**src/rtl/otter_mmio_hub.sv**
```systemverilog
`default_nettype none
// ============================================================================
// Module   : otter_mmio_hub
// Purpose  : OTTER IOBUS MMIO hub with parametrised input/output channels,
//            keyboard scancode FIFO with sticky overflow and interrupt output.
// Revision : 1.0 - initial release
// ============================================================================
module otter_mmio_hub #(
    parameter logic [31:0] BASE_ADDR  = 32'h1100_0000,
    parameter logic [31:0] STRIDE     = 32'h20,
    parameter int          IN_CH      = 2,
    parameter int          OUT_CH     = 2,
    parameter int          OUT_W      = 16,
    parameter logic [31:0] KBD_OFS    = 32'h100,
    parameter int          FIFO_AW    = 3,
    parameter int          INTR_MODE  = 0,
    parameter int          INTR_PULSE = 2
) (
    input  logic                    CLK,
    input  logic                    RESET,
    input  logic [31:0]             IOBUS_ADDR,
    input  logic [31:0]             IOBUS_OUT,
    input  logic                    IOBUS_WR,
    output logic [31:0]             IOBUS_IN,
    input  logic [IN_CH*32-1:0]     IN_DATA,
    output logic [OUT_CH*OUT_W-1:0] OUT_DATA,
    input  logic [7:0]              KBD_SCANCODE,
    input  logic                    KBD_VALID,
    output logic                    INTR
);

    localparam int                 c_DEPTH    = 1 << FIFO_AW;
    localparam int                 c_PCW      = $clog2(INTR_PULSE + 1);
    localparam logic [31:0]        c_KBD_ADDR = BASE_ADDR + KBD_OFS;
    localparam logic [FIFO_AW:0]   c_FULL     = (FIFO_AW + 1)'(c_DEPTH);
    localparam logic [c_PCW-1:0]   c_PULSE    = c_PCW'(INTR_PULSE);

    logic [IN_CH-1:0]   w_in_hit;
    logic               w_kbd_hit;
    logic [31:0]        w_rdata;
    logic [31:0]        w_status;

    logic [7:0]         r_mem [c_DEPTH];
    logic [FIFO_AW-1:0] r_wr_ptr;
    logic [FIFO_AW-1:0] r_rd_ptr;
    logic [FIFO_AW:0]   r_count;
    logic [FIFO_AW:0]   w_count_nxt;
    logic               r_ovf;

    logic               w_kbd_wr;
    logic               w_pop_req;
    logic               w_ovf_clr;
    logic               w_empty;
    logic               w_full;
    logic               w_pop;
    logic               w_push;
    logic               w_drop;
    logic [7:0]         w_head;

    // ------------------------------------------------------------------
    // Read decode
    // ------------------------------------------------------------------
    genvar gi;
    generate
        for (gi = 0; gi < IN_CH; gi++) begin : g_in_hit
            localparam logic [31:0] c_ADDR = 32'(BASE_ADDR + STRIDE * gi);
            assign w_in_hit[gi] = (IOBUS_ADDR == c_ADDR);
        end
    endgenerate

    assign w_kbd_hit = (IOBUS_ADDR == c_KBD_ADDR);

    always_comb begin
        w_rdata = 32'h0;
        for (int i = 0; i < IN_CH; i++) begin
            if (w_in_hit[i]) begin
                w_rdata = IN_DATA[32*i +: 32];
            end
        end
        if (w_kbd_hit) begin
            w_rdata = w_status;
        end
    end

    assign IOBUS_IN = w_rdata;

    // ------------------------------------------------------------------
    // Output registers; output j lives one stride above input j
    // ------------------------------------------------------------------
    genvar gj;
    generate
        for (gj = 0; gj < OUT_CH; gj++) begin : g_out_reg
            localparam logic [31:0] c_ADDR = 32'(BASE_ADDR + STRIDE * (gj + 1));
            logic [OUT_W-1:0] r_out;

            always_ff @(posedge CLK) begin
                if (RESET) begin
                    r_out <= '0;
                end else if (IOBUS_WR && (IOBUS_ADDR == c_ADDR)) begin
                    r_out <= IOBUS_OUT[OUT_W-1:0];
                end
            end

            assign OUT_DATA[OUT_W*gj +: OUT_W] = r_out;
        end
    endgenerate

    // ------------------------------------------------------------------
    // Keyboard FIFO
    // ------------------------------------------------------------------
    assign w_kbd_wr  = IOBUS_WR && w_kbd_hit;
    assign w_pop_req = w_kbd_wr && IOBUS_OUT[0];
    assign w_ovf_clr = w_kbd_wr && IOBUS_OUT[1];
    assign w_empty   = (r_count == '0);
    assign w_full    = (r_count == c_FULL);

    // A pop on a full FIFO frees the slot the same-cycle push needs
    assign w_pop  = w_pop_req && !w_empty;
    assign w_push = KBD_VALID && (!w_full || w_pop);
    assign w_drop = KBD_VALID && w_full && !w_pop;

    always_comb begin
        w_count_nxt = r_count;
        if (w_push && !w_pop) begin
            w_count_nxt = r_count + 1'b1;
        end else if (!w_push && w_pop) begin
            w_count_nxt = r_count - 1'b1;
        end
    end

    always_ff @(posedge CLK) begin
        if (w_push) begin
            r_mem[r_wr_ptr] <= KBD_SCANCODE;
        end
    end

    always_ff @(posedge CLK) begin
        if (RESET) begin
            r_wr_ptr <= '0;
            r_rd_ptr <= '0;
            r_count  <= '0;
            r_ovf    <= 1'b0;
        end else begin
            if (w_push) begin
                r_wr_ptr <= r_wr_ptr + 1'b1;
            end
            if (w_pop) begin
                r_rd_ptr <= r_rd_ptr + 1'b1;
            end
            r_count <= w_count_nxt;
            // Set takes priority over a simultaneous clear
            if (w_drop) begin
                r_ovf <= 1'b1;
            end else if (w_ovf_clr) begin
                r_ovf <= 1'b0;
            end
        end
    end

    assign w_head   = w_empty ? 8'h00 : r_mem[r_rd_ptr];
    assign w_status = {8'h00, 8'(r_count), 6'h00, r_ovf, !w_empty, w_head};

    // ------------------------------------------------------------------
    // Interrupt generation
    // ------------------------------------------------------------------
    generate
        if (INTR_MODE == 0) begin : g_intr_pulse
            logic [c_PCW-1:0] r_pulse;

            always_ff @(posedge CLK) begin
                if (RESET) begin
                    r_pulse <= '0;
                end else if (w_push) begin
                    r_pulse <= c_PULSE;
                end else if (r_pulse != '0) begin
                    r_pulse <= r_pulse - 1'b1;
                end
            end

            assign INTR = (r_pulse != '0);
        end else begin : g_intr_level
            logic r_level;

            always_ff @(posedge CLK) begin
                if (RESET) begin
                    r_level <= 1'b0;
                end else begin
                    r_level <= (w_count_nxt != '0);
                end
            end

            assign INTR = r_level;
        end
    endgenerate

endmodule
`default_nettype wire

```
**config.mk**
```make
export PLATFORM = ihp-sg13g2
export DESIGN_NAME = otter_mmio_hub
export DESIGN_NICKNAME = d
export VERILOG_FILES = /design/src/rtl/otter_mmio_hub.sv
export SDC_FILE = /design/constraint.sdc
export NUM_CORES = 1
export LEC_CHECK = 0
export BUFFER_PORTS_ARGS = -buffer_cell sg13g2_buf_1
export CAP_MARGIN = 10
export CORE_MARGIN = 24
export CORE_UTILIZATION = 53
export DETAILED_ROUTE_END_ITERATION = 6
export PLACE_DENSITY = 0.83
export SLEW_MARGIN = 0
export SYNTH_ARGS = -nofsm -noshare
export SYNTH_HDL_FRONTEND = slang
export SYNTH_SLANG_ARGS = --single-unit
```
**constraint.sdc**
```tcl
create_clock -name CLK -period 2.3 [get_ports CLK]
set_input_delay 0.46 -clock CLK [delete_from_list [all_inputs] [get_ports CLK]]
set_output_delay 0.46 -clock CLK [all_outputs]
set_load 0.02 [all_outputs]
```
**ihp-sg13g2_excerpts/config.mk**
```make
# Excerpt of ihp-sg13g2/config.mk
# A value set with ?= is a default, which the design's own settings replace.
export DONT_USE_CELLS += \
sg13g2_lgcp_1 \
sg13g2_sighold \
sg13g2_slgcp_1 \
sg13g2_dfrbp_2
export CORE_MARGIN ?= 17.5
export PLACE_DENSITY ?= 0.65
export MIN_ROUTING_LAYER    ?= Metal2
export MAX_ROUTING_LAYER    ?= Metal5
```
**ihp-sg13g2_excerpts/tech.lef**
```lef
# Excerpt of ihp-sg13g2/lef/sg13g2_tech.lef
LAYER Metal2
  TYPE ROUTING ;
  DIRECTION VERTICAL ;
  PITCH 0.48 ;
  WIDTH 0.20 ;
END Metal2
LAYER Metal3
  TYPE ROUTING ;
  DIRECTION HORIZONTAL ;
  PITCH 0.42 ;
  WIDTH 0.20 ;
END Metal3
LAYER Metal4
  TYPE ROUTING ;
  DIRECTION VERTICAL ;
  PITCH 0.48 ;
  WIDTH 0.20 ;
END Metal4
LAYER Metal5
  TYPE ROUTING ;
  DIRECTION HORIZONTAL ;
  PITCH 0.42 ;
  WIDTH 0.20 ;
END Metal5
# Excerpt of ihp-sg13g2/lef/sg13g2_stdcell.lef
SITE CoreSite
  CLASS CORE ;
  SIZE 0.48 BY 3.78 ;
END CoreSite
```
**ihp-sg13g2_excerpts/setRC.tcl**
```tcl
# Excerpt of ihp-sg13g2/setRC.tcl
# kohm/um and pF/um, for estimates until the routed wires are extracted.
set_layer_rc -layer Metal2 -resistance 2.53519E-03 -capacitance 1.69121E-04
set_layer_rc -layer Metal3 -resistance 1.54329E-03 -capacitance 1.82832E-04
set_layer_rc -layer Metal4 -resistance 6.31424E-04 -capacitance 1.66454E-04
set_layer_rc -layer Metal5 -resistance 6.84051E-04 -capacitance 8.57431E-05
set_wire_rc -signal -resistance 2.07259E-03 -capacitance 1.73072E-04
set_wire_rc -clock -resistance 2.48603E-03 -capacitance 1.44812E-04
```
**ihp-sg13g2_excerpts/cells.lib**
```liberty
/* An excerpt, not the whole library; the values are those that the flow read. It holds, for a
   selection of cell families, the type with the most total area after synthesis (run 1). It also
   covers part of the worst setup path after synthesis (run 1). Some of that path's arcs have their
   delay table, with only the index points near the path's slews and loads. Where several tables fit
   an arc's edges, the slowest sets its delay; tables that set no delay on this path are left out.
   Further tables are examples, with their first few index points only. Other cells, attributes and
   tables are omitted. */
/* ihp-sg13g2/lib/sg13g2_stdcell_typ_1p20V_25C.lib */
library (sg13g2_stdcell_typ_1p20V_25C) {
  delay_model : table_lookup;
  capacitive_load_unit (1,pf);
  leakage_power_unit : "1pW";
  time_unit : "1ns";
  voltage_unit : "1V";
  nom_temperature : 25;
  nom_voltage : 1.2;
  operating_conditions (sg13g2_stdcell_typ_1p20V_25C) {
    process : 1;
    temperature : 25;
    voltage : 1.2;
  }
  power_lut_template (POWER_7x7ds1) {
    variable_1 : input_transition_time;
    variable_2 : total_output_net_capacitance;
  }
  lu_table_template (TIMING_DELAY_7x7ds1) {
    variable_1 : input_net_transition;
    variable_2 : total_output_net_capacitance;
  }
  power_lut_template (passive_POWER_7x1ds1) {
    variable_1 : input_transition_time;
  }
  cell (sg13g2_a22oi_1) {
    area : 10.8486;
    pin (Y) {
      direction : "output";
      function : "!((A1*A2)+(B1*B2))";
      max_capacitance : 0.3;
      timing () {
        related_pin : "A2";
        timing_sense : negative_unate;
        timing_type : combinational;
        when : "(A1 * B1)";
        cell_fall (TIMING_DELAY_7x7ds1) {
          index_1 ("0.0186, 0.0966, 0.174");
          index_2 ("0.001, 0.0234, 0.039");
          values ( \
            "0.0483823, 0.143352, 0.207556", \
            "0.0785711, 0.180684, 0.24529", \
            "0.0991092, 0.213344, 0.280313" \
          );
        }
      }
    }
    pin (A1) {
      direction : "input";
      capacitance : 0.00310361;
    }
    pin (A2) {
      direction : "input";
      capacitance : 0.00309569;
    }
    pin (B1) {
      direction : "input";
      capacitance : 0.00303787;
    }
    pin (B2) {
      direction : "input";
      capacitance : 0.00301539;
    }
  }
  cell (sg13g2_buf_8) {
    area : 23.5872;
    pin (X) {
      direction : "output";
      function : "A";
      max_capacitance : 2.4;
      timing () {
        related_pin : "A";
        timing_sense : positive_unate;
        timing_type : combinational;
        cell_rise (TIMING_DELAY_7x7ds1) {
          index_1 ("0.3294, 0.6408");
          index_2 ("0.001, 0.1872");
          values ( \
            "0.153844, 0.234287", \
            "0.202884, 0.292883" \
          );
        }
      }
    }
    pin (A) {
      direction : "input";
      capacitance : 0.00856578;
    }
  }
  cell (sg13g2_dfrbpq_1) {
    area : 48.9888;
    cell_leakage_power : 510.516;
    pin (Q) {
      direction : "output";
      function : "IQ";
      max_capacitance : 0.3;
    }
    pin (CLK) {
      direction : "input";
      capacitance : 0.00276968;
      internal_power () {
        rise_power (passive_POWER_7x1ds1) {
          index_1 ("0.0186, 0.0966, 0.174");
          values ( \
            "0.0110468, 0.0106605, 0.0106869" \
          );
        }
      }
    }
    pin (D) {
      direction : "input";
      capacitance : 0.00141962;
    }
    pin (RESET_B) {
      direction : "input";
      capacitance : 0.00508666;
    }
    ff (IQ,IQN) {
      clear : "RESET_B'";
      clocked_on : "CLK";
      next_state : "D";
    }
  }
  cell (sg13g2_mux2_1) {
    area : 18.144;
    cell_leakage_power : 246.339;
    pin (X) {
      direction : "output";
      function : "(!S*A0)+(S*A1)";
      max_capacitance : 0.3;
      internal_power () {
        related_pin : "S";
        rise_power (POWER_7x7ds1) {
          index_1 ("0.0186, 0.0966");
          index_2 ("0.001, 0.0234, 0.039");
          values ( \
            "0.00907677, 0.00945737, 0.00948487", \
            "0.00898543, 0.00934673, 0.00940513" \
          );
        }
      }
    }
    pin (A0) {
      direction : "input";
      capacitance : 0.00278055;
    }
    pin (A1) {
      direction : "input";
      capacitance : 0.00288461;
    }
    pin (S) {
      direction : "input";
      capacitance : 0.00505031;
    }
  }
  cell (sg13g2_nand2_1) {
    area : 7.2576;
    cell_leakage_power : 81.2456;
    pin (Y) {
      direction : "output";
      function : "!(A*B)";
      max_capacitance : 0.3;
    }
    pin (A) {
      direction : "input";
      capacitance : 0.00288593;
    }
    pin (B) {
      direction : "input";
      capacitance : 0.00297812;
    }
  }
  cell (sg13g2_nand4_1) {
    area : 10.8864;
    pin (Y) {
      direction : "output";
      function : "!(A*B*C*D)";
      max_capacitance : 0.3;
      timing () {
        related_pin : "C";
        timing_sense : negative_unate;
        timing_type : combinational;
        cell_fall (TIMING_DELAY_7x7ds1) {
          index_1 ("0.0186, 0.0966, 0.174");
          index_2 ("0.001, 0.0234");
          values ( \
            "0.0791897, 0.257114", \
            "0.10484, 0.287102", \
            "0.122763, 0.31317" \
          );
        }
      }
    }
    pin (A) {
      direction : "input";
      capacitance : 0.00287103;
    }
    pin (B) {
      direction : "input";
      capacitance : 0.00301034;
    }
    pin (C) {
      direction : "input";
      capacitance : 0.00302907;
    }
    pin (D) {
      direction : "input";
      capacitance : 0.00299934;
    }
  }
  cell (sg13g2_nor4_2) {
    area : 21.7728;
    pin (Y) {
      direction : "output";
      function : "!(A+B+C+D)";
      max_capacitance : 0.6;
      timing () {
        related_pin : "A";
        timing_sense : negative_unate;
        timing_type : combinational;
        cell_rise (TIMING_DELAY_7x7ds1) {
          index_1 ("0.0186, 0.0966, 0.174, 0.3294");
          index_2 ("0.001, 0.0468, 0.078");
          values ( \
            "0.111204, 0.386114, 0.570494", \
            "0.13666, 0.41212, 0.597162", \
            "0.153314, 0.431654, 0.616906", \
            "0.175937, 0.465974, 0.651832" \
          );
        }
      }
    }
    pin (A) {
      direction : "input";
      capacitance : 0.00575888;
    }
    pin (B) {
      direction : "input";
      capacitance : 0.00571716;
    }
    pin (C) {
      direction : "input";
      capacitance : 0.00567206;
    }
    pin (D) {
      direction : "input";
      capacitance : 0.00553397;
    }
  }
  cell (sg13g2_o21ai_1) {
    area : 9.072;
    pin (Y) {
      direction : "output";
      function : "!((A1+A2)*B1)";
      max_capacitance : 0.3;
      timing () {
        related_pin : "B1";
        timing_sense : negative_unate;
        timing_type : combinational;
        when : "(!A1 * A2)";
        cell_rise (TIMING_DELAY_7x7ds1) {
          index_1 ("0.0186, 0.0966");
          index_2 ("0.001, 0.0234");
          values ( \
            "0.0262113, 0.103863", \
            "0.049992, 0.147256" \
          );
        }
      }
    }
    pin (A1) {
      direction : "input";
      capacitance : 0.00337155;
    }
    pin (A2) {
      direction : "input";
      capacitance : 0.0033406;
    }
    pin (B1) {
      direction : "input";
      capacitance : 0.00320963;
    }
  }
}
```
Yosys cells after proc, flatten, opt, wreduce, memory -nomap -nowiden
Memories as Yosys holds them, arrays and structs flattened. A register that Yosys moved wholly into a read port is not among the register bits.
Index checks and enable logic that the tools add are counted.
{"block": "classes", "mux": 14, "n_reduce_logical": 22, "addsub": 5, "eq_ne": 5}
{"cell": "$eq 32x29->1 const B", "count": 4}
{"cell": "$mux 32", "count": 3}
{"cell": "$logic_and 1x1->1", "count": 11}
{"cell": "$mux 4", "count": 2}
{"cell": "$mux 8", "count": 1}
{"cell": "$reduce_bool 2->1", "count": 4}
{"cell": "$add 3x1->3 const B", "count": 2}
{"cell": "$mux 3", "count": 2}
{"cell": "$add 4x1->4 const B", "count": 1}
{"cell": "$eq 4x4->1 const B", "count": 1}
{"cell": "$logic_not 1->1", "count": 4}
{"cell": "$logic_not 4->1", "count": 1}
{"cell": "$mux 1", "count": 4}
{"cell": "$mux 2", "count": 2}
{"cell": "$sub 4x1->4 const B", "count": 1}
{"cell": "$reduce_or 2->1", "count": 1}
{"cell": "$sub 2x1->2 const B", "count": 1}
{"cell": "$logic_or 1x1->1", "count": 1}
{"block": "word_totals", "input_bits": 140, "word_cells": 55, "mem_bits_rw": 64, "reg_bits": 45, "n_memories": 1}
{"name": "r_mem", "depth": 8, "word_bits": 8, "read_ports": 1, "rd_ports_with_merged_regs": 1, "wr": 1, "line": "43", "rtl": "logic [7:0] r_mem [c_DEPTH];"}

Depth between registers and ports, before layout
Gate-level depths: netlist (run 1).
{"block": "logic_depth", "word_depth": 10, "mapped_depth": 9}

Worst setup path before layout (run 1)
No wires, ideal clock.
{"block": "synth_path", "kind": "input-to-output", "startpoint": "input IOBUS_ADDR[11]", "endpoint": "output IOBUS_IN[1]", "arrival_ns": 1.499, "path_slack_ns": 0.341, "cell_stages": 6, "path_cell_list": "nor4_2 > nand4_1 > nor4_2 > buf_8 > a22oi_1 > o21ai_1"}
{"block": "synth_between", "elab_chain_cells": 4, "word_cells_on_any_way": 6}
{"element": "from (decl)", "line": "21", "rtl": "input logic [31:0] IOBUS_ADDR,"}
{"element": "$eq 32x29->1", "line": "67", "rtl": "assign w_in_hit[gi] = (IOBUS_ADDR == c_ADDR);"}
{"element": "$mux 32 (2 in a row)", "line": "76", "rtl": "if (w_in_hit[i]) begin"}
{"element": "$mux 32 (*)", "line": "80", "rtl": "if (w_kbd_hit) begin"}
{"element": "to (decl)", "line": "24", "rtl": "output logic [31:0] IOBUS_IN,"}
Mark *: on every way between the ends. The rest lies on a longest branch, timed or not.

Final worst setup path (run 1)
{"block": "layout_path", "startpoint": "input IOBUS_ADDR[11]", "endpoint": "output IOBUS_IN[23]"}
The elaborated chain is that of the path after synthesis.

The excerpt's cells in the synthesized netlist (run 1)
{"lib_cell": "dfrbpq_1", "count": 112, "total_area_um2": 5486.7}
{"lib_cell": "mux2_1", "count": 81, "total_area_um2": 1469.7}
{"lib_cell": "nand2_1", "count": 64, "total_area_um2": 464.5}
{"lib_cell": "a22oi_1", "count": 32, "total_area_um2": 347.2}
{"lib_cell": "o21ai_1", "count": 18, "total_area_um2": 163.3}
{"lib_cell": "nor4_2", "count": 6, "total_area_um2": 130.6}
{"lib_cell": "buf_8", "count": 5, "total_area_um2": 117.9}
{"lib_cell": "nand4_1", "count": 4, "total_area_um2": 43.5}
{"lib_cell": "other types (24)", "count": 231, "total_area_um2": 2561.9}
{"lib_cell": "total", "count": 553, "total_area_um2": 10785.4}

Slew, load and delay along the worst setup path after synthesis (run 1)
No wires, ideal clock.
{"block": "synth_path_start", "kind": "input-to-output", "input_arrival_ns": 0.4600}
{"lib_cell": "nor4_2", "pins": "A to Y", "edge_in_out": "fall to rise", "input_transition_ns": 0.0000, "fanout": 2, "output_load_pF": 0.0057, "arc_delay_ns": 0.1332}
{"lib_cell": "nand4_1", "pins": "C to Y", "edge_in_out": "rise to fall", "input_transition_ns": 0.1093, "fanout": 3, "output_load_pF": 0.0142, "arc_delay_ns": 0.2160}
{"lib_cell": "nor4_2", "pins": "A to Y", "edge_in_out": "fall to rise", "input_transition_ns": 0.1948, "fanout": 5, "output_load_pF": 0.0324, "arc_delay_ns": 0.3484}
{"lib_cell": "buf_8", "pins": "A to X", "edge_in_out": "rise to rise", "input_transition_ns": 0.3302, "fanout": 10, "output_load_pF": 0.0315, "arc_delay_ns": 0.1671}
{"lib_cell": "a22oi_1", "pins": "A2 to Y", "edge_in_out": "rise to fall", "input_transition_ns": 0.0430, "fanout": 1, "output_load_pF": 0.0031, "arc_delay_ns": 0.0670}
{"lib_cell": "o21ai_1", "pins": "B1 to Y", "edge_in_out": "fall to rise", "input_transition_ns": 0.0472, "fanout": 1, "output_load_pF": 0.0200, "arc_delay_ns": 0.1069}
{"block": "synth_path_end", "arrival_ns": 1.4986, "required_ns": 1.8400, "path_slack_ns": 0.3414}

==> impl_metrics.tcl, run 1 <==
set metrics [dict create \
    drc 0 \
    pwr-share-comb_pct 7.3 \
    p_total_w 0.00490 \
    area_growth_pct 25.4 \
    switchingPower_w 0.000739 \
    ir_drop_mv 4.56 \
    overflow 0 \
    postLayoutCellArea_sq_um 13500 \
    grt_pass1_wl_um 36400 \
    min_period_over_period_pct 95.0 \
    muxShareOfSynthArea_pct 19.3 \
    cts_hold_buf 0 \
    critical_path.slowest_cell "nand4_1" \
    yosys_warnings 1 \
    io_buffer_count 188 \
    start_util_pct 54.1 \
    slew-limit-headroom_pct 87.1 \
    synth-compound-area-share_pct 9.19 \
    hold_violations 0 \
    routed_via_density 5.66 \
    path_max_fanout 8 \
    root_buffer "buf_8" \
    max_freq_ghz 0.458 \
    clockPowerShare_pct 31.7 \
    cts_buffers 17 \
    cp-end-kind "primary output" \
    drv_fanout 1 \
    p_sw_share_pct 15.1 \
    tns_ns 0 \
    drtPass1Iterations 4 \
    syn_inst 553 \
    grt_pass1_vias 4980 \
    drt_iter0_drc 308 \
    n_tap_cell 0 \
    fp.coreArea_sq_um 19900 \
    arrival_ns 1.72 \
    outcome "complete, but fails checks" \
    post-dp-hpwl_um 19700 \
    htreeDepth 4 \
    cts_sinks 112 \
    p_leak_nw 482 \
    metal4_length_um 714 \
    postPlaceCellArea_sq_um 12800 \
    worst_slew_pin_slew_ns 0.323 \
    setup_violations 0 \
    cp.required_ns 1.84 \
    clk_pin_slew_ns 0.03 \
    synth_xor_area_share_pct 0.135 \
    min_period_ns 2.18 \
    power_density_nw_per_um2 362 \
    cts_tree "done" \
    dr_total_vias 4880 \
    synth_cell_types 32 \
    antenna_left 0 \
    avgSynthCellArea_sq_um 19.5 \
    layout-drive-gt1-share_pct 5.92 \
    p_seq_share_pct 61.0 \
    core.rowCount 37 \
    drv_cap 0 \
    p_int_w 0.00416 \
    yosys.area_share.simple_pct 13.7 \
    worstPathCellList "buf_1, nor4_2, nand4_1, nor4_2, buf_8, buf_1, a22oi_1, inv_1, buf_1" \
    crit_buf_inv 5 \
    wire_per_inst_um 28.3 \
    grt_use_total_pct 8.90 \
    final_nets 1004 \
    dieArea_sq_um 36400 \
    ctsResizeCount 0 \
    finalWirelength_um 24400 \
    place.gp.congestion 0.663 \
    clk_latency_ns 0.29 \
    cpLargestDelayFamily "simple AND/OR/NAND/NOR gates" \
    ios 205 \
    hold_path_class "reg -> reg" \
    postCtsSetupRepairBufs 0 \
    wl_metal3_um 10900 \
    cts_buffer_depth 2 \
    diodes 0 \
    die_h_um 191 \
    fp.dieW_um 191 \
    violations "max-fanout violations" \
    antenna_found_initial 0 \
    rsz0062_at_grt "no" \
    skew_ns 0.00335 \
    cpPeakStageDelay_ns 0.22 \
    metal2_length_um 12700 \
    synth_area_sq_um 10800 \
    finalMaxSlewViolations 0 \
    crit_path_frequent_cell "buf_1" \
    crit_type "in -> out" \
    ys_ff_latch 112 \
    seq_area_frac_synth_pct 50.9 \
    worstSetupStartpointType "input port" \
    fillers 926 \
    synth_comb_area_leader "multiplexers" \
    grt_max_degree 17 \
]
[metal layers]
layer / GRT usage [%] / part of all wire, %
Metal2: 22.6 / 52
Metal3: 13.7 / 45
Metal4: 0.258 / 2.9
Metal5: 0 / 0.29
[synth_stat cells]
cell	number	area, sq um
or4_1	2	29.0
nand2_1	64	464
buf_1	27	196
nand4_1	4	43.5
nand3b_1	2	25.4
or4_2	1	16.3
buf_2	19	172
nand2b_1	2	18.1
a21oi_2	10	145
nand2_2	11	120
nor4_2	6	131
nand3_1	9	81.6
nor3_1	6	54.4
buf_4	6	87.1
mux2_1	81	1470
a21oi_1	37	336
and2_1	3	27.2
o21ai_1	18	163
or2_1	3	27.2
and4_1	6	87.1
buf_8	5	118
mux4_1	16	610
nor2b_1	18	163
tiehi	1	7.26
xnor2_1	1	14.5
or3_1	1	12.7
nor2_1	16	116
nor4_1	3	32.7
inv_1	29	158
dfrbpq_1	112	5490
a22oi_1	32	347
and3_1	2	25.4
[placed cells by master, fill, tap and decap left out, drive strengths merged, types with 3 or more instances in the layout]
cell,instances
a21oi,47
a22oi,32
and2,3
and4,6
buf,255
dfrbpq,112
inv,29
mux2,81
mux4,16
nand2,75
nand3,9
nand4,4
nor2,16
nor2b,18
nor3,6
nor4,9
o21ai,18
or2,3
or4,3
tiehi,112
[cells by family after synthesis]
group / Yosys count
AND/OR/NAND/NOR: 159
buffers and inverters: 86
XOR/XNOR: 1
AO/OA/AOI/OAI: 97
multiplexers: 97
flip-flops: 112
other: 1
[worst paths after layout]
path	depth (start not counted)	to	from	slack, ns
max reg2reg	7	r_mem[0][4]	r_count[0]	0.66
max	9	IOBUS_IN[23]	IOBUS_ADDR[11]	0.12
min	1	g_intr_pulse.r_pulse[0]	g_intr_pulse.r_pulse[0]	0.28
min reg2reg	1	g_intr_pulse.r_pulse[0]	g_intr_pulse.r_pulse[0]	0.28
[power groups by stage]
stage          clock network (W)  registers, W  logic (W)
2_1_floorplan                  0       0.00298   0.000257
3_3_place_gp                   0       0.00300   0.000333
3_5_place_dp                   0       0.00301   0.000346
4_1_cts                  0.00158       0.00299   0.000353
5_1_grt                  0.00164       0.00300   0.000393
6_report                 0.00155       0.00299   0.000358
[registers in the layout (all words and copies together) (netlist names), named ones only]
register	cells
r_mem	64
g_out.r_out	32
r_count	4
r_rd_ptr	3
r_wr_ptr	3
g_intr_pulse.r_pulse	2
r_ovf	1
[stage by stage]
step	hold WS (ns)	setup WS (ns)	instances	util [%]
2_1_floorplan	0.252	0.341	664	-
3_3_place_gp	0.264	0.119	845	64.0
3_5_place_dp	0.272	0.102	845	64.0
4_1_cts	0.279	0.0959	862	67.8
5_1_grt	0.290	0.00105	862	67.9
6_report	0.277	0.116	862	67.9
[cell type report]
type / count / area (sq um) / share of cell area [%]
Sequential cell: 112 / 5490 / 40.6
Tie cell: 112 / 813 / 6.01
Clock buffer: 17 / 749 / 5.54
Inverter: 29 / 158 / 1.17
Timing Repair Buffer: 238 / 1750 / 12.9
Multi-Input combinational cell: 354 / 4570 / 33.8
(Power assumes the default switching activity.)
==> inputs of run 2 (changes only) <==
--- a/config.mk
+++ b/config.mk
@@ -7,8 +7,9 @@
 export LEC_CHECK = 0
-export BUFFER_PORTS_ARGS = -buffer_cell sg13g2_buf_1
 export CAP_MARGIN = 10
 export CORE_MARGIN = 24
-export CORE_UTILIZATION = 53
+export CORE_UTILIZATION = 55
 export DETAILED_ROUTE_END_ITERATION = 6
-export PLACE_DENSITY = 0.83
+export DONT_BUFFER_PORTS = 1
+export PLACE_DENSITY = 0.73
+export RECOVER_POWER = 25
 export SLEW_MARGIN = 0
--- a/constraint.sdc
+++ b/constraint.sdc
@@ -3,2 +3,2 @@
 set_output_delay 0.46 -clock CLK [all_outputs]
-set_load 0.02 [all_outputs]
+set_load 0.1 [all_outputs]
==> run 2 against run 1 <==
- the run still ends with max-fanout violations unresolved
- sequential power is essentially flat
- combinational power shrank 22%
- setup slack lost 0.060 ns
- cell count shrank 18%
- sequential share of layout area grew 1.8 points
- count of clock-buffer cells in the layout is the same
- final area shrank 4.2%
- worst hold slack lost 0.059 ns
- power shrank 1.5%
- clock power is essentially flat
- critical path type unchanged
- largest cell class unchanged
- largest power group unchanged
==> impl_metrics.tcl, run 2 (synthesis gave the netlist of run 1 again) <==
set metrics [dict create \
    outcome "complete, but fails checks" \
    violations "max-fanout violations" \
    worst_slew_pin_slew_ns 0.767 \
    switchingPower_w 0.000697 \
    cp-end-kind "primary output" \
    multi_input_area_sq_um 4560 \
    die_h_um 188 \
    drv_cap 0 \
    root_buffer "buf_8" \
    dr_total_vias 4292 \
    finalWirelength_um 22600 \
    finalMaxSlewViolations 0 \
    place.gp.congestion 0.674 \
    post-dp-hpwl_um 18600 \
    slew-limit-headroom_pct 69.4 \
    htreeDepth 4 \
    largest_reg_flops 64 \
    min-delay-start "RESET" \
    grt_use_total_pct 8.55 \
    io_buffer_count 0 \
    grt_max_degree 55 \
    cp.required_ns 1.84 \
    arrival_ns 1.78 \
    seqCellArea_sq_um 5490 \
    routed_via_density 6.11 \
    largest_register "r_mem" \
    drtPass1Iterations 4 \
    diodes 0 \
    crit_path_frequent_cell "buf_8" \
    max_freq_ghz 0.446 \
    area_growth_pct 20.1 \
    wire_per_inst_um 32.2 \
    ir_drop_mv 5.02 \
    fillers 824 \
    power_density_nw_per_um2 373 \
    dieArea_sq_um 35400 \
    cts_sinks 112 \
    drt_iter0_drc 266 \
    clk_pin_slew_ns 0.03 \
    reg_top3 "r_mem x64, g_out.r_out x32, r_count x4" \
    mostFrequentLayoutCells "112 x dfrbpq_1, 112 x tiehi, 81 x mux2_1" \
    core.rowCount 36 \
    p_leak_nw 480 \
    setup_slack_ns 0.0561 \
    setup_violations 0 \
    tns_ns 0 \
    cts_buffer_depth 2 \
    min_period_over_period_pct 97.6 \
    cts_buffers 17 \
    drc 0 \
    grt_pass1_wl_um 33800 \
    worstPathCellList "or4_1, nor4_2, and4_1, buf_8, buf_8, buf_8, buf_2, a22oi_1, o21ai_1, buf_8" \
    preCtsSetupSlack_ns 0.0971 \
    cts_tree "done" \
    hold_path_class "in -> reg" \
    p_sw_share_pct 14.4 \
    min_period_ns 2.24 \
    clockPowerShare_pct 32.3 \
    crit_start "IOBUS_ADDR[31]" \
    antenna_left 0 \
    critical_path.slowest_cell "and4_1" \
    p_seq_share_pct 62.0 \
    rsz0062_at_grt "no" \
    cpPeakStageDelay_ns 0.24 \
    pwr-share-comb_pct 5.7 \
    fp.dieW_um 188 \
    drv_fanout 1 \
    fin_util_pct 68.2 \
    n_tap_cell 0 \
    skew_ns 0.00594 \
    hold_violations 0 \
    overflow 0 \
    crit_type "in -> out" \
    cts_hold_buf 0 \
    p_int_w 0.00413 \
    fp.coreArea_sq_um 19000 \
    path_max_fanout 8 \
    layout-drive-gt1-share_pct 13.1 \
    worstSetupStartpointType "input port" \
    grt_pass1_vias 4387 \
    clk_latency_ns 0.30 \
    start_util_pct 56.7 \
    ios 205 \
    r2r_start "r_count[3]" \
    final_nets 845 \
    antenna_found_initial 0 \
]
-- run 2: cell count changes in the layout (fill, tap and decap cells not counted), moves of 2 or more --
cell	previous run	this run
buf_2	3	8
buf_1	234	33
buf_4	0	2
buf_8	2	37
-- run 2: metrics by stage --
step	cell area [sq um]	hold slack, ns	instances	total power [W]
CTS	13000	0.220	701	0.00486
finish	13000	0.219	703	0.00483
detailed placement	12200	0.269	684	0.00329
global route	13000	0.229	703	0.00496
floorplan	11600	0.252	664	0.00324
global placement	12200	0.263	684	0.00326
-- run 2: repair_timing --
item                                    in CTS  in global routing
setup buffers                                0                  2
gates resized for setup                      0                  1
endpoints found under the setup margin       0                 18
endpoints found under the hold margin        0                  0
-- run 2: area by class of cell --
| class | instances | share of cell area, % |
|---|---|---|
| tie | 112 | 6.27 |
| multi-input combinational | 354 | 35.2 |
| inverter | 29 | 1.22 |
| sequential | 112 | 42.3 |
| timing repair buffer | 79 | 9.19 |
| clock buffer | 17 | 5.78 |
-- run 2: critical path, delay by kind of cell --
kind	cells	cell delay, ns
AOI/OAI and AO/OA	2	0.18
buffers and inverters	5	0.52
and+or+nand+nor	3	0.62
-- run 2: worst paths after layout --
check / endpoint / slack, ns / cells past startpoint
max reg2reg: r_mem[0][0] / 0.55 / 6
min: g_out_reg[0].r_out[5] / 0.22 / 1
max: IOBUS_IN[2] / 0.06 / 10
min reg2reg: g_intr_pulse.r_pulse[0] / 0.27 / 1
-- run 2: power groups by stage --
stage | logic (W) | registers, W | clock network, W
final | 0.000278 | 0.00299 | 0.00156
after detailed placement | 0.000271 | 0.00302 | 0
after global placement | 0.000262 | 0.00300 | 0
after CTS | 0.000274 | 0.00299 | 0.00159
after global routing | 0.000301 | 0.00301 | 0.00165
after floorplan | 0.000261 | 0.00298 | 0
-- run 2: layer usage --
metal	wire [um]	global-route usage, %
Metal5	3	0
Metal4	315	0
Metal3	10500	13.7
Metal2	11900	21.3
==> inputs of run 3 (changes only) <==
- PLACE_DENSITY: 0.73 -> 0.85
- SETUP_SLACK_MARGIN: not set -> 0.1
==> run 3 against run 2 <==
- the flow still finishes with violations (max-fanout violations)
- worst hold slack gained 0.0055 ns
- via count grew 4.4%
- global-route usage grew 0.28 points
- critical endpoint is now IOBUS_IN[1]
- highest routed layer is now Metal4
==> impl_metrics.tcl, run 3 (synthesis gave the netlist of run 1 again) <==
set metrics [dict create \
    drv_cap 0 \
    tns_ns 0 \
    crit_start "IOBUS_ADDR[31]" \
    worstHoldPathCells 1 \
    layout-drive-gt1-share_pct 13.1 \
    place.gp.congestion 0.680 \
    largest_reg_flops 64 \
    diodes 0 \
    antenna_found_initial 0 \
    rrSetupSlack_ns 0.72 \
    crit_type "in -> out" \
    reg_top3 "r_mem x64, g_out.r_out x32, r_count x4" \
    violations "max-fanout violations" \
    grt_use_total_pct 8.83 \
    worst_slew_pin_slew_ns 0.831 \
    fp.dieW_um 188 \
    metal4_length_um 616 \
    htreeDepth 4 \
    outcome "complete, but fails checks" \
    drv_fanout 1 \
    cts_hold_buf 0 \
    cts_sinks 112 \
    finalMaxSlewViolations 0 \
    hold_path_class "in -> reg" \
    ir_drop_mv 5.52 \
    mostFrequentLayoutCells "112 x dfrbpq_1, 112 x tiehi, 81 x mux2_1" \
    cpLargestDelayFamily "simple AND/OR/NAND/NOR gates" \
    cpPeakStageDelay_ns 0.22 \
    routed_via_density 6.37 \
    area_growth_pct 19.8 \
    grt_max_degree 55 \
    arrival_ns 1.67 \
    fin_cells 703 \
    rsz0062_at_grt "yes" \
    start_util_pct 56.7 \
    hold_violations 0 \
    worstHoldEndpoint "g_out_reg[0].r_out[14]" \
    dr_total_vias 4480 \
    grt_pass1_wl_um 35000 \
    r2r_start "r_count[0]" \
    min-delay-start "RESET" \
    cts_buffers 17 \
    n_tap_cell 0 \
    cts_tree "done" \
    power_density_nw_per_um2 375 \
    final_nets 845 \
    overflow 0 \
    cts_buffer_depth 2 \
    clk_latency_ns 0.30 \
    ios 205 \
    p_total_w 0.00485 \
    fp.coreArea_sq_um 19000 \
    drtPass1Iterations 4 \
    metal2_length_um 12800 \
    io_buffer_count 0 \
    path_max_fanout 8 \
    worstSetupStartpointType "input port" \
    critical_path.slowest_cell "and3_2" \
    wire_per_inst_um 33.7 \
    min_period_ns 2.13 \
    dieArea_sq_um 35400 \
    finalWirelength_um 23700 \
    largest_register "r_mem" \
    grt_pass1_vias 4543 \
    cp.required_ns 1.84 \
    drt_iter0_drc 316 \
    r2r_cells 7 \
    setup_slack_ns 0.172 \
    post-dp-hpwl_um 18700 \
    worstPathCellList "or4_1, nor4_2, and3_2, nand3_1, buf_2, o21ai_1, buf_8" \
    fillers 822 \
    p_leak_nw 483 \
    cp-end-kind "primary output" \
    core.rowCount 36 \
    antenna_left 0 \
    skew_ns 0.00353 \
    r2r-end "r_mem[6][3]" \
    crit_buf_inv 2 \
    min_period_over_period_pct 92.5 \
    root_buffer "buf_8" \
    max_freq_ghz 0.470 \
    preCtsSetupSlack_ns 0.0604 \
    slew-limit-headroom_pct 66.9 \
    post-place-cells 676 \
    setup_violations 0 \
    clk_pin_slew_ns 0.03 \
    wl_metal3_um 10300 \
    die_h_um 188 \
    drc 0 \
]
## run 3: cell count changes in the layout (fill, tap and decap cells not counted)
| cell | before | now |
|---|---|---|
| and3_2 | 1 | 2 |
| buf_8 | 37 | 34 |
| buf_4 | 2 | 4 |
| buf_2 | 8 | 7 |
| and4_2 | 0 | 1 |
| buf_1 | 33 | 35 |
| and4_1 | 6 | 5 |
| and3_1 | 1 | 0 |
## run 3: power breakdown
| part | switching [W] | total, W | internal, W |
|---|---|---|---|
| Clock | 0.000525 | 0.00157 | 0.00104 |
| Sequential | 0.0000819 | 0.00300 | 0.00291 |
| Combinational | 0.000111 | 0.000284 | 0.000174 |
## run 3: worst max path at each step
| stage | depth (start not counted) | slack [ns] | endpoint |
|---|---|---|---|
| after detailed placement | 9 | 0.06 | IOBUS_IN[5] |
| after global routing | 9 | 0.1 | IOBUS_IN[26] |
| after floorplan | 8 | -0.17 | IOBUS_IN[0] |
| after global placement | 9 | 0.14 | IOBUS_IN[4] |
| final | 7 | 0.17 | IOBUS_IN[1] |
| after CTS | 9 | 0.11 | IOBUS_IN[1] |
## run 3: worst reg2reg max path: stages (launching register included)
cell and delay [ns]:
dfrbpq_1 0.18, buf_1 0.13, nor3_1 0.23, nand2_2 0.12, buf_1 0.15, o21ai_1 0.13, buf_1 0.29, mux2_1 0.24
## run 3: layout make-up
class	count	area (sq um)	share of cell area, %
multi-input cells	354	4560	35.3
inverters	29	158	1.22
flip-flops and latches	112	5490	42.5
repair buffers	79	1150	8.93
tie cells	112	813	6.29
clock buffers	17	749	5.80
## run 3: layer usage
metal / track usage (%) / share of wire (%)
Metal4: 0.224 / 2.6
Metal2: 22.7 / 54
Metal3: 13.5 / 43
Metal5: 0 / 0
## run 3: repair_timing
| item | in CTS | in global routing |
|---|---|---|
| pin swaps | 1 | 7 |
| setup endpoints to repair | 14 | 13 |
| cloned | 0 | 0 |
| setup buffers | 2 | 8 |
| resized for setup | 2 | 5 |
## run 3: per-stage QoR
step / util, % / instance area (sq um) / hold slack (ns)
floorplan: - / 11600 / 0.252
global placement: 63.6 / 12100 / 0.264
detailed placement: 63.6 / 12100 / 0.273
CTS: 67.6 / 12900 / 0.251
global route: 68.0 / 12900 / 0.240
finish: 68.0 / 12900 / 0.224
